--- config.mk ---
export PLATFORM = asap7
export DESIGN_NAME = pipe_hazard_ctrl
export DESIGN_NICKNAME = d
export VERILOG_FILES = /design/src/rtl/pipe_hazard_ctrl.sv
export SDC_FILE = /design/constraint.sdc
export NUM_CORES = 1
export LEC_CHECK = 0
export BUFFER_PORTS_ARGS = -buffer_cell BUFx2_ASAP7_75t_R
export CAP_MARGIN = 10
export CORE_ASPECT_RATIO = 1.4
export CORE_UTILIZATION = 25
export CORNER = TC
export CTS_BUF_LIST = BUFx4_ASAP7_75t_R BUFx8_ASAP7_75t_R BUFx16f_ASAP7_75t_R
export DETAILED_ROUTE_END_ITERATION = 12
export GPL_TIMING_DRIVEN = 0
export PLACE_DENSITY = 0.58
export SYNTH_ARGS = -nofsm -noshare
export SYNTH_HDL_FRONTEND = slang
export SYNTH_SLANG_ARGS = --single-unit
--- constraint.sdc ---
# times in ps, capacitances in fF
create_clock -name clk -period 710 [get_ports clk]
set_clock_uncertainty 15 [all_clocks]
set_input_delay 35.5 -clock clk [delete_from_list [all_inputs] [get_ports clk]]
set_output_delay 35.5 -clock clk [all_outputs]
set_load 2 [all_outputs]
--- src/rtl/pipe_hazard_ctrl.sv ---
// Stall/flush scheduler for the 5-stage pipeline: per-stage en/clear, PC enable, stall counter.
// Controls are combinational from registered state plus current hazards; memory waits freeze upstream stages.
module pipe_hazard_ctrl #(
   parameter int VEC_LAT = 4,
   parameter int CNT_W   = 16
) (
   input  logic             clk,
   input  logic             rstn,
   input  logic [4:0]       Rs1D,
   input  logic [4:0]       Rs2D,
   input  logic             Rs1UsedD,
   input  logic             Rs2UsedD,
   input  logic [4:0]       RdE,
   input  logic             MemToRegE,
   input  logic             BranchE,
   input  logic             VecStartE,
   input  logic             MemReqM,
   input  logic             MemAckM,
   output logic             PcEn,
   output logic             EnFD,
   output logic             ClrFD,
   output logic             EnDE,
   output logic             ClrDE,
   output logic             EnEM,
   output logic             ClrEM,
   output logic             EnMW,
   output logic             ClrMW,
   output logic [CNT_W-1:0] StallCycles
);

   typedef enum logic [1:0] {S_RUN, S_MEM_WAIT, S_VEC_BUSY} state_t;

   // Control word order: {PcEn, EnFD, ClrFD, EnDE, ClrDE, EnEM, ClrEM, EnMW, ClrMW}
   localparam logic [8:0] CTL_ADV = 9'b1_10_10_10_10;
   localparam logic [8:0] CTL_RST = 9'b0_11_11_11_11;
   localparam logic [8:0] CTL_MEM = 9'b0_00_00_00_11;
   localparam logic [8:0] CTL_VEC = 9'b0_00_00_11_10;
   localparam logic [8:0] CTL_BR  = 9'b1_11_11_10_10;
   localparam logic [8:0] CTL_LU  = 9'b0_00_11_10_10;

   localparam logic [4:0] VEC_INIT   = 5'(VEC_LAT - 1);
   localparam bit         VEC_STALLS = (VEC_LAT > 1);

   state_t           state_q, state_d;
   logic             ret_vec_q, ret_vec_d;
   logic [4:0]       vcnt_q, vcnt_d;
   logic [CNT_W-1:0] stall_cnt_q, stall_cnt_d;
   logic [8:0]       ctl;
   logic             mem_stall;
   logic             load_use;

   assign mem_stall = MemReqM && !MemAckM;
   assign load_use  = MemToRegE && (RdE != 5'd0) &&
                      ((Rs1UsedD && (Rs1D == RdE)) || (Rs2UsedD && (Rs2D == RdE)));

   always_comb begin
      state_d   = state_q;
      ret_vec_d = ret_vec_q;
      vcnt_d    = vcnt_q;
      ctl       = CTL_ADV;
      case (state_q)
         S_RUN: begin
            if (mem_stall) begin
               ctl       = CTL_MEM;
               state_d   = S_MEM_WAIT;
               ret_vec_d = 1'b0;
            end else if (VecStartE && VEC_STALLS) begin
               ctl     = CTL_VEC;
               vcnt_d  = VEC_INIT;
               state_d = S_VEC_BUSY;
            end else if (BranchE) begin
               ctl = CTL_BR;
            end else if (load_use) begin
               ctl = CTL_LU;
            end
         end
         S_VEC_BUSY: begin
            if (mem_stall) begin
               ctl       = CTL_MEM;
               state_d   = S_MEM_WAIT;
               ret_vec_d = 1'b1;
            end else if (vcnt_q == 5'd1) begin
               state_d = S_RUN;
            end else begin
               ctl    = CTL_VEC;
               vcnt_d = vcnt_q - 5'd1;
            end
         end
         S_MEM_WAIT: begin
            if (!MemAckM) begin
               ctl = CTL_MEM;
            end else begin
               // The ack cycle advances everything, so it also serves as the vector release cycle.
               state_d = (ret_vec_q && (vcnt_q != 5'd1)) ? S_VEC_BUSY : S_RUN;
            end
         end
         default: state_d = S_RUN;
      endcase
      if (!rstn) begin
         ctl = CTL_RST;
      end
   end

   always_comb begin
      stall_cnt_d = stall_cnt_q;
      if (!ctl[8] && (stall_cnt_q != {CNT_W{1'b1}})) begin
         stall_cnt_d = stall_cnt_q + CNT_W'(1);
      end
   end

   always_ff @(posedge clk or negedge rstn) begin
      if (!rstn) begin
         state_q     <= S_RUN;
         ret_vec_q   <= 1'b0;
         vcnt_q      <= 5'd0;
         stall_cnt_q <= '0;
      end else begin
         state_q     <= state_d;
         ret_vec_q   <= ret_vec_d;
         vcnt_q      <= vcnt_d;
         stall_cnt_q <= stall_cnt_d;
      end
   end

   assign {PcEn, EnFD, ClrFD, EnDE, ClrDE, EnEM, ClrEM, EnMW, ClrMW} = ctl;
   assign StallCycles = stall_cnt_q;

endmodule

==> summary.txt, run 1 <==
Routing
  – Drt pass-1 iters: 2
  – Drt drc: 0
  – Antenna Nets Post-Route: 0
  – WL final: around 450 um
  – Via-to-Cell Ratio: 5.05
  – Vias after detailed routing: about 1700
  – Iter 0 DRT Violations: 74
  – DR WL/cell: 1.37 um

Timing
  – Highest clock rate: 2440 MHz
  – Fin crit period: 410 ps
  – Sum Neg Setup Slack: 0 ps
  – Max-slew violation count: 0
  – Fin. Hold Viols: 0
  – Worst slew pin tran: 86.0 ps
  – Final setup violating endpoints: 0
  – Relative slew slack: 0.731
  – Period utilization: 0.577
  – RSZ-0062 raised after global routing: false
  – Final worst slack: 300 ps

Floorplanning
  – Die Ht: 13.4 um
  – Num ports: 49
  – Row count: 41
  – Initial core utilization: 0.258
  – Area of the die: 136 sq um
  – Core Region: roughly 90 sq um
  – DIE WIDTH: 10.1 um

Clock tree
  – CTS buffer count: 3
  – CTS H-tree depth: 1
  – CTS tree: built
  – Clock latency on the worst-skew pair: ~54 ps
  – Clock buffer depth: 2
  – Clk pin slew, worst setup/hold paths: 25 ps
  – Post-CTS setup buffers: 0
  – CTS Root Cell: BUFx4
  – Clk sinks: 24

Yosys
  – Netlist Area Pre-Place: 23.2 sq um
  – Post-Syn Instances: 166
  – Synth warn: 1
  – Synth area leaders: DFFASRHQNx1 39%, XNOR2x2 9.7%, XNOR2x1 7.6%
  – Syn avg cell area: 0.139 sq um
  – Post-synth top area share: 0.393
  – Synth Register Bits: 24
  – Cell taking the most area after synthesis: DFFASRHQNx1
  – Unique masters post-synth: 28
  – Seq/Total Area, Yosys: 0.393

Power and ir drop
  – Gate power share: 0.478
  – Final Power: 188 uW
  – Sw frac: 0.372
  – Clock power share: 0.131
  – Total leakage power: between 20 and 25 nW
  – P_int: 118 uW
  – Switching power: 69.9 uW
  – Reg power frac: 0.391
  – Power Dens Cells: 6090 nW/um^2
  – Peak supply drop: around 0.9 mV

Finish
  – Most common cell after layout, fill and taps aside: BUFx2
  – Share of layout cells above drive strength 1: 0.455
  – Area added between synthesis and finish: 33.3%
  – Commonest non-fill, non-tap cells in the layout: 55 x BUFx2, 27 x INVx1, 25 x TIEHIx1
  – Post-layout instance area: 30.9 sq um
  – Layout net count: 271
  – ANT cells: 0
  – Area of the multi-input gates: 12.4 sq um
  – Register area: 9.10 sq um
  – Final-layout fill cell count: 485

Outcome
  – Status: complete, no violations

Critical path
  – CP Launch Type: flop
  – Worst Setup End Kind: primary output
  – Worst-path fanout max: 10
  – CP arrival: 359 ps
  – Slowest-stage cell, CP: DFFASRHQNx1
  – WS Path Type: flop to primary output
  – Worst Path Required: 660 ps
  – Crit path cell chain: INVx1 > OA211x2 > AOI21x1 > AO21x1 > AO21x2 > BUFx2 > INVx1 > BUFx2
  – Max stage delay on crit path: 77 ps

Place
  – # port buffers: 47
  – Worst slack at placement: around 310 ps
  – Placed Area: 30.0 sq um
  – Gpl congestion: 0.572
  – Hpwl dp: 373 um

GRT
  – Vias in the first global route: 1738
  – Largest net degree at the start of global routing: 20
  – GRT Total Usage: 0.0435
  – Total grt overflow: 0
  – First-pass GRT wire length: 766 um

Hold path
  – Worst min path class: input pin to flop

Run
  – Maximum Capacitance Violations: 0
[Yosys cell counts (all sizes together)]
master / instances
NOR2: 12
AND2: 8
AND3: 10
OR3: 4
XNOR2: 24
OA21: 7
NAND2: 7
OR4: 4
OA211: 5
BUF: 4
XOR2: 1
AND4: 11
OR2: 2
INV: 28
AO21: 6
AND5: 2
OR5: 1
OAI21: 1
DFFASRHQN: 24
AOI21: 4
TIEHI: 1
[power groups by stage]
stage	logic (mW)	clock network, mW	registers [mW]
2_1_floorplan	0.0697	0	0.0727
3_3_place_gp	0.0900	0	0.0746
3_5_place_dp	0.0906	0	0.0749
4_1_cts	0.0912	0.0251	0.0738
5_1_grt	0.0951	0.0264	0.0752
6_report	0.0899	0.0245	0.0735
[layer usage]
layer  part of all wire  vias to the layer above  wire [um]  GRT usage
M6                    0                        0          0          0
M3                 0.50                       87        222     0.0892
M2                 0.35                      890        156     0.0860
M5                0.018                        0          8     0.0105
M7                    0                        -          0          0
M1                    -                      664          -          -
M4                 0.14                       16         61     0.0273
[per-stage QoR]
stage,cells,hold slack [ps],utilization
2_1_floorplan,190,-0.663,-
6_report,328,2.28,0.344
3_3_place_gp,319,43.8,0.335
5_1_grt,328,3.66,0.344
3_5_place_dp,319,43.5,0.335
4_1_cts,328,2.34,0.344
[worst max-delay path: cells and delay by family, from the launching register on]
family | cells | cell delay [ps]
AO/OA/AOI/OAI | 4 | 115
flip-flops | 1 | 77
buffers and inverters | 4 | 110
[cell type report]
type	count	share of cell area
Clock buffer	4	0.0156
Inverter	28	0.0402
Buffer	4	0.0118
Timing Repair Buffer	52	0.123
Tie cell	25	0.0354
Sequential cell	24	0.295
Tap cell	82	0.0775
Multi-Input combinational cell	109	0.402
[cell families (layout without fill, tap and decap cells)]
family	count (synthesis)	after routing	synth area share
and+or+nand+nor	61	61	0.252
buffers and inverters	32	88	0.0693
xor gates and xnor gates	25	25	0.179
DFF	24	24	0.393
AOI/OAI and AO/OA	23	23	0.105
other	1	25	0.00189
[timing repair]
action / 4_1_cts / 5_1_grt
setup endpoints to repair: 0 / 0
resized for setup: 0 / 0
hold buffers: 5 / 0
endpoints found under the hold margin: 25 / 0
[registers in the layout, summed over array words and instances (netlist names)]
name,count
StallCycles,16
ret_vec_q,1
state_q,2
vcnt_q,5
[final timing paths]
check	end	slack [ps]	start	cells after the start
setup / recovery	PcEn	300	state_q[1]$_DFFE_PN0P_	8
hold / removal	state_q[0]$_DFFE_PN0P_	2	MemAckM	3
setup reg to reg	StallCycles[10]$_DFFE_PN0P_	318	StallCycles[1]$_DFFE_PN0P_	8
hold reg to reg	StallCycles[4]$_DFFE_PN0P_	46	StallCycles[4]$_DFFE_PN0P_	1
max in group asynchronous	StallCycles[11]$_DFFE_PN0P_	596	rstn	5
min in group asynchronous	StallCycles[12]$_DFFE_PN0P_	7	rstn	4
Power figures use the tool's default switching activity.
==> run 2, diff against run 1 <==
--- a/config.mk
+++ b/config.mk
@@ -5,6 +5,7 @@
 export SDC_FILE = /design/constraint.sdc
 export NUM_CORES = 1
 export LEC_CHECK = 0
+export ABC_AREA = 1
 export BUFFER_PORTS_ARGS = -buffer_cell BUFx2_ASAP7_75t_R
 export CAP_MARGIN = 10
 export CORE_ASPECT_RATIO = 1.4
@@ -13,7 +14,7 @@
 export CTS_BUF_LIST = BUFx4_ASAP7_75t_R BUFx8_ASAP7_75t_R BUFx16f_ASAP7_75t_R
 export DETAILED_ROUTE_END_ITERATION = 12
 export GPL_TIMING_DRIVEN = 0
-export PLACE_DENSITY = 0.58
+export PLACE_DENSITY = 0.56
 export SYNTH_ARGS = -nofsm -noshare
 export SYNTH_HDL_FRONTEND = slang
 export SYNTH_SLANG_ARGS = --single-unit
==> constraint.sdc (replaced) <==
# times in ps, capacitances in fF
create_clock -name clk -period 420 [get_ports clk]
set_clock_uncertainty 15 [all_clocks]
set_input_delay 21 -clock clk [delete_from_list [all_inputs] [get_ports clk]]
set_output_delay 21 -clock clk [all_outputs]
set_load 2 [all_outputs]
==> summary.txt, run 2 <==
Routing
  – Iter 0 DRT Violations: 18 (-76%)
  – DR WL/cell: 1.52 um (+11%)
  – WL final: 649 um (+45%)
  – Antenna Nets Post-Route: 0 (unchanged)
  – Drt pass-1 iters: 2 (unchanged)
  – Via-to-Cell Ratio: 5.27 (+4.4%)
  – Vias after detailed routing: 2251 (+36%)
  – Drt drc: 0 (unchanged)

Timing
  – Fin crit period: 380 ps
  – Fin. Hold Viols: 0 (unchanged)
  – Worst slew pin tran: 114 ps (+27.8 ps)
  – Max-slew violation count: 0 (unchanged)
  – Final setup violating endpoints: 0 (unchanged)
  – Highest clock rate: 2630 MHz
  – WHS: 1.59 ps (-0.684 ps)
  – RSZ-0062 raised after global routing: false
  – Relative slew slack: 0.645 (-0.0868)
  – Period utilization: 0.904
  – Sum Neg Setup Slack: 0 ps (unchanged)

GRT
  – GRT Total Usage: 0.0445 (+0.00100)
  – First-pass GRT wire length: 1070 um (+40%)
  – M4 Usage GRT: 0.0172 (-0.0101)
  – Top Usage Layer GRT: M3
  – M3 usage: 0.0977 (+0.00854)
  – Total grt overflow: 0 (unchanged)
  – Vias in the first global route: 2374 (+37%)
  – M2 Use GR: 0.0881 (+0.00209)
  – Largest net degree at the start of global routing: 25 (+25%)

Floorplanning
  – Initial core utilization: 0.257 (-0.00162)
  – Area of the die: 188 sq um (+38%)
  – Row count: 50 (+22%)
  – DIE WIDTH: 11.9 um (+17%)
  – Core Region: 133 sq um (+48%)
  – Num ports: 49 (unchanged)
  – Die Ht: 15.8 um (+18%)

Clock tree
  – CTS buffer count: 3 (unchanged)
  – Clock buffer depth: 2 (unchanged)
  – Post-CTS setup buffers: 0 (unchanged)
  – Post-cts repair resize count: 0 (unchanged)
  – CTS Root Cell: BUFx4
  – CTS tree: built
  – CTS H-tree depth: 1 (unchanged)
  – Clk pin slew, worst setup/hold paths: 25 ps (about the same)
  – Clk sinks: 24 (unchanged)
  – Clock latency on the worst-skew pair: 54 ps (about the same)

Yosys
  – Cell taking the most area after synthesis: DFFASRHQNx1
  – Synth Register Bits: 24 (unchanged)
  – Post-Syn Instances: 245 (+48%)
  – Ys async rst share: 1.00 (unchanged)
  – Post-synth top area share: 0.267 (-0.126)
  – Most common cell in the synthesized netlist: INVx1
  – Seq/Total Area, Yosys: 0.267 (-0.126)
  – Synth warn: 1 (unchanged)
  – Netlist Area Pre-Place: 34.0 sq um (+47%)
  – Synth area leaders: DFFASRHQNx1 27%, NAND3x1 8.5%, OAI21x1 7.2%
  – Synth cell count leaders: 32 x INVx1, 24 x DFFASRHQNx1, 22 x NOR2x1, 21 x OAI21x1, 18 x NAND3x1
  – Syn avg cell area: 0.139 sq um (-0.37%)
  – Ys flop type: DFFASRHQNx1
  – Unique masters post-synth: 34 (+21%)

Outcome
  – Status: complete, no violations

Critical path
  – CP Launch Type: flop
  – Worst-path fanout max: 10 (unchanged)
  – Crit path from: state_q[0]$_DFFE_PN0P_
  – Worst Setup End Kind: primary output
  – Slowest-stage cell, CP: DFFASRHQNx1
  – FF-to-FF setup slack: 76 ps (-242 ps)
  – Worst path top cell family by delay: buffers and inverters
  – Buffers & Inverters on Critical Path: 3 (-1)
  – Reg2reg start: state_q[0]$_DFFE_PN0P_
  – Crit path cell chain: INVx2 > NOR2x2 > AND2x2 > AOI21x1 > AOI21x1 > BUFx6f > BUFx2
  – FF-to-FF path depth: 9 (+1)
  – CP Capture Point: PcEn
  – WS Path Type: flop to primary output
  – Most frequent cell on the critical path: AOI21x1
  – Reg2reg end: StallCycles[8]$_DFFE_PN0P_
  – Number of cells on the critical path: 7 (-1)
  – Max stage delay on crit path: 80 ps (+2 ps)
  – CP arrival: 344 ps (-16 ps)
  – Worst Path Required: 384 ps (-275 ps)

Finish
  – Post-layout instance area: 42.3 sq um (+37%)
  – Share of layout cells above drive strength 1: 0.382 (-0.0730)
  – Area added between synthesis and finish: 24.3%
  – Max reg flops: 16 (unchanged)
  – Commonest non-fill, non-tap cells in the layout: 56 x BUFx2, 32 x INVx1, 25 x TIEHIx1
  – ANT cells: 0 (unchanged)
  – Layout net count: 353 (+30%)
  – Most common cell after layout, fill and taps aside: BUFx2
  – Non-Filler Instances: 427 (+30%)

Power and ir drop
  – Peak supply drop: 2.85 mV (+210%)
  – Total leakage power: 30.0 nW (+44%)
  – Power Dens Cells: 8710 nW/um^2 (+43%)

Place
  – Hpwl dp: 530 um (+42%)
  – Gpl congestion: 0.512 (-10%)
  – Placed Area: 41.4 sq um (+38%)
  – # port buffers: 47 (unchanged)
  – Placed Instances: 416 (+30%)

Hold path
  – Worst min path class: input pin to flop

Run
  – Maximum Capacitance Violations: 0 (unchanged)
run 2: report_power, final:
part           total [mW]  switching [mW]  internal (mW)  leakage [nW]
clock              0.0336          0.0205         0.0131         0.358
sequential          0.109          0.0284         0.0807          3.72
combinational       0.226           0.128         0.0986          25.9
total               0.369           0.176          0.192          30.0
run 2: metal layers:
metal,wire length [um],vias up
M7,0,-
M6,0,0
M5,34,0
M4,40,26
M3,344,64
M2,231,1245
M1,-,916
run 2: repair_timing:
| item | 4_1_cts | 5_1_grt |
|---|---|---|
| hold endpoints to repair | 26 | 0 |
| hold buffers | 8 | 0 |
| setup endpoints to repair | 0 | 0 |
run 2: through the flow:
step,setup slack (ps),power [mW],util
after global routing,25.5,0.387,0.319
final,40.3,0.369,0.319
after CTS,38.4,0.374,0.319
after global placement,71.9,0.334,0.312
after floorplan,105,0.296,-
after detailed placement,70.9,0.337,0.312
run 2: worst min-delay path by stage:
stage	cells after the start	slack, ps	to	start
floorplan	0	-15	StallCycles[0]$_DFFE_PN0P_	rstn
global placement	1	35	ret_vec_q$_DFFE_PN0P_	rstn
detailed placement	1	35	ret_vec_q$_DFFE_PN0P_	rstn
CTS	4	0.5	state_q[0]$_DFFE_PN0P_	MemAckM
global route	4	1	state_q[0]$_DFFE_PN0P_	MemAckM
finish	4	2	state_q[0]$_DFFE_PN0P_	MemAckM
run 2: worst register-to-register path: stages (launching register included):
cell and delay, ps:
DFFASRHQNx1 80, INVx2 29, NOR2x2 21, AND2x2 30, AOI21x1 23, OAI21x1 29, NAND2x2 40, BUFx12f 34
NAND3x1 17, NAND2x2 12
run 2: area by class of cell:
class,count,area [sq um]
Clock buffer,3,0.306
Timing Repair Buffer,55,4.01
Sequential cell,24,9.10
Inverter,44,2.10
Buffer,6,1.04
Tie cell,25,1.09
Fill cell,684,90.4
Tap cell,100,2.92
Multi-Input combinational cell,170,21.8
run 2: logic make-up after synthesis:
logic type                after synthesis  synth area share
DFF                                    24             0.267
xor gates and xnor gates               16            0.0762
AOI/OAI and AO/OA                      51             0.168
and+or+nand+nor                       103             0.395
other                                   1           0.00128
buffers and inverters                  50            0.0921
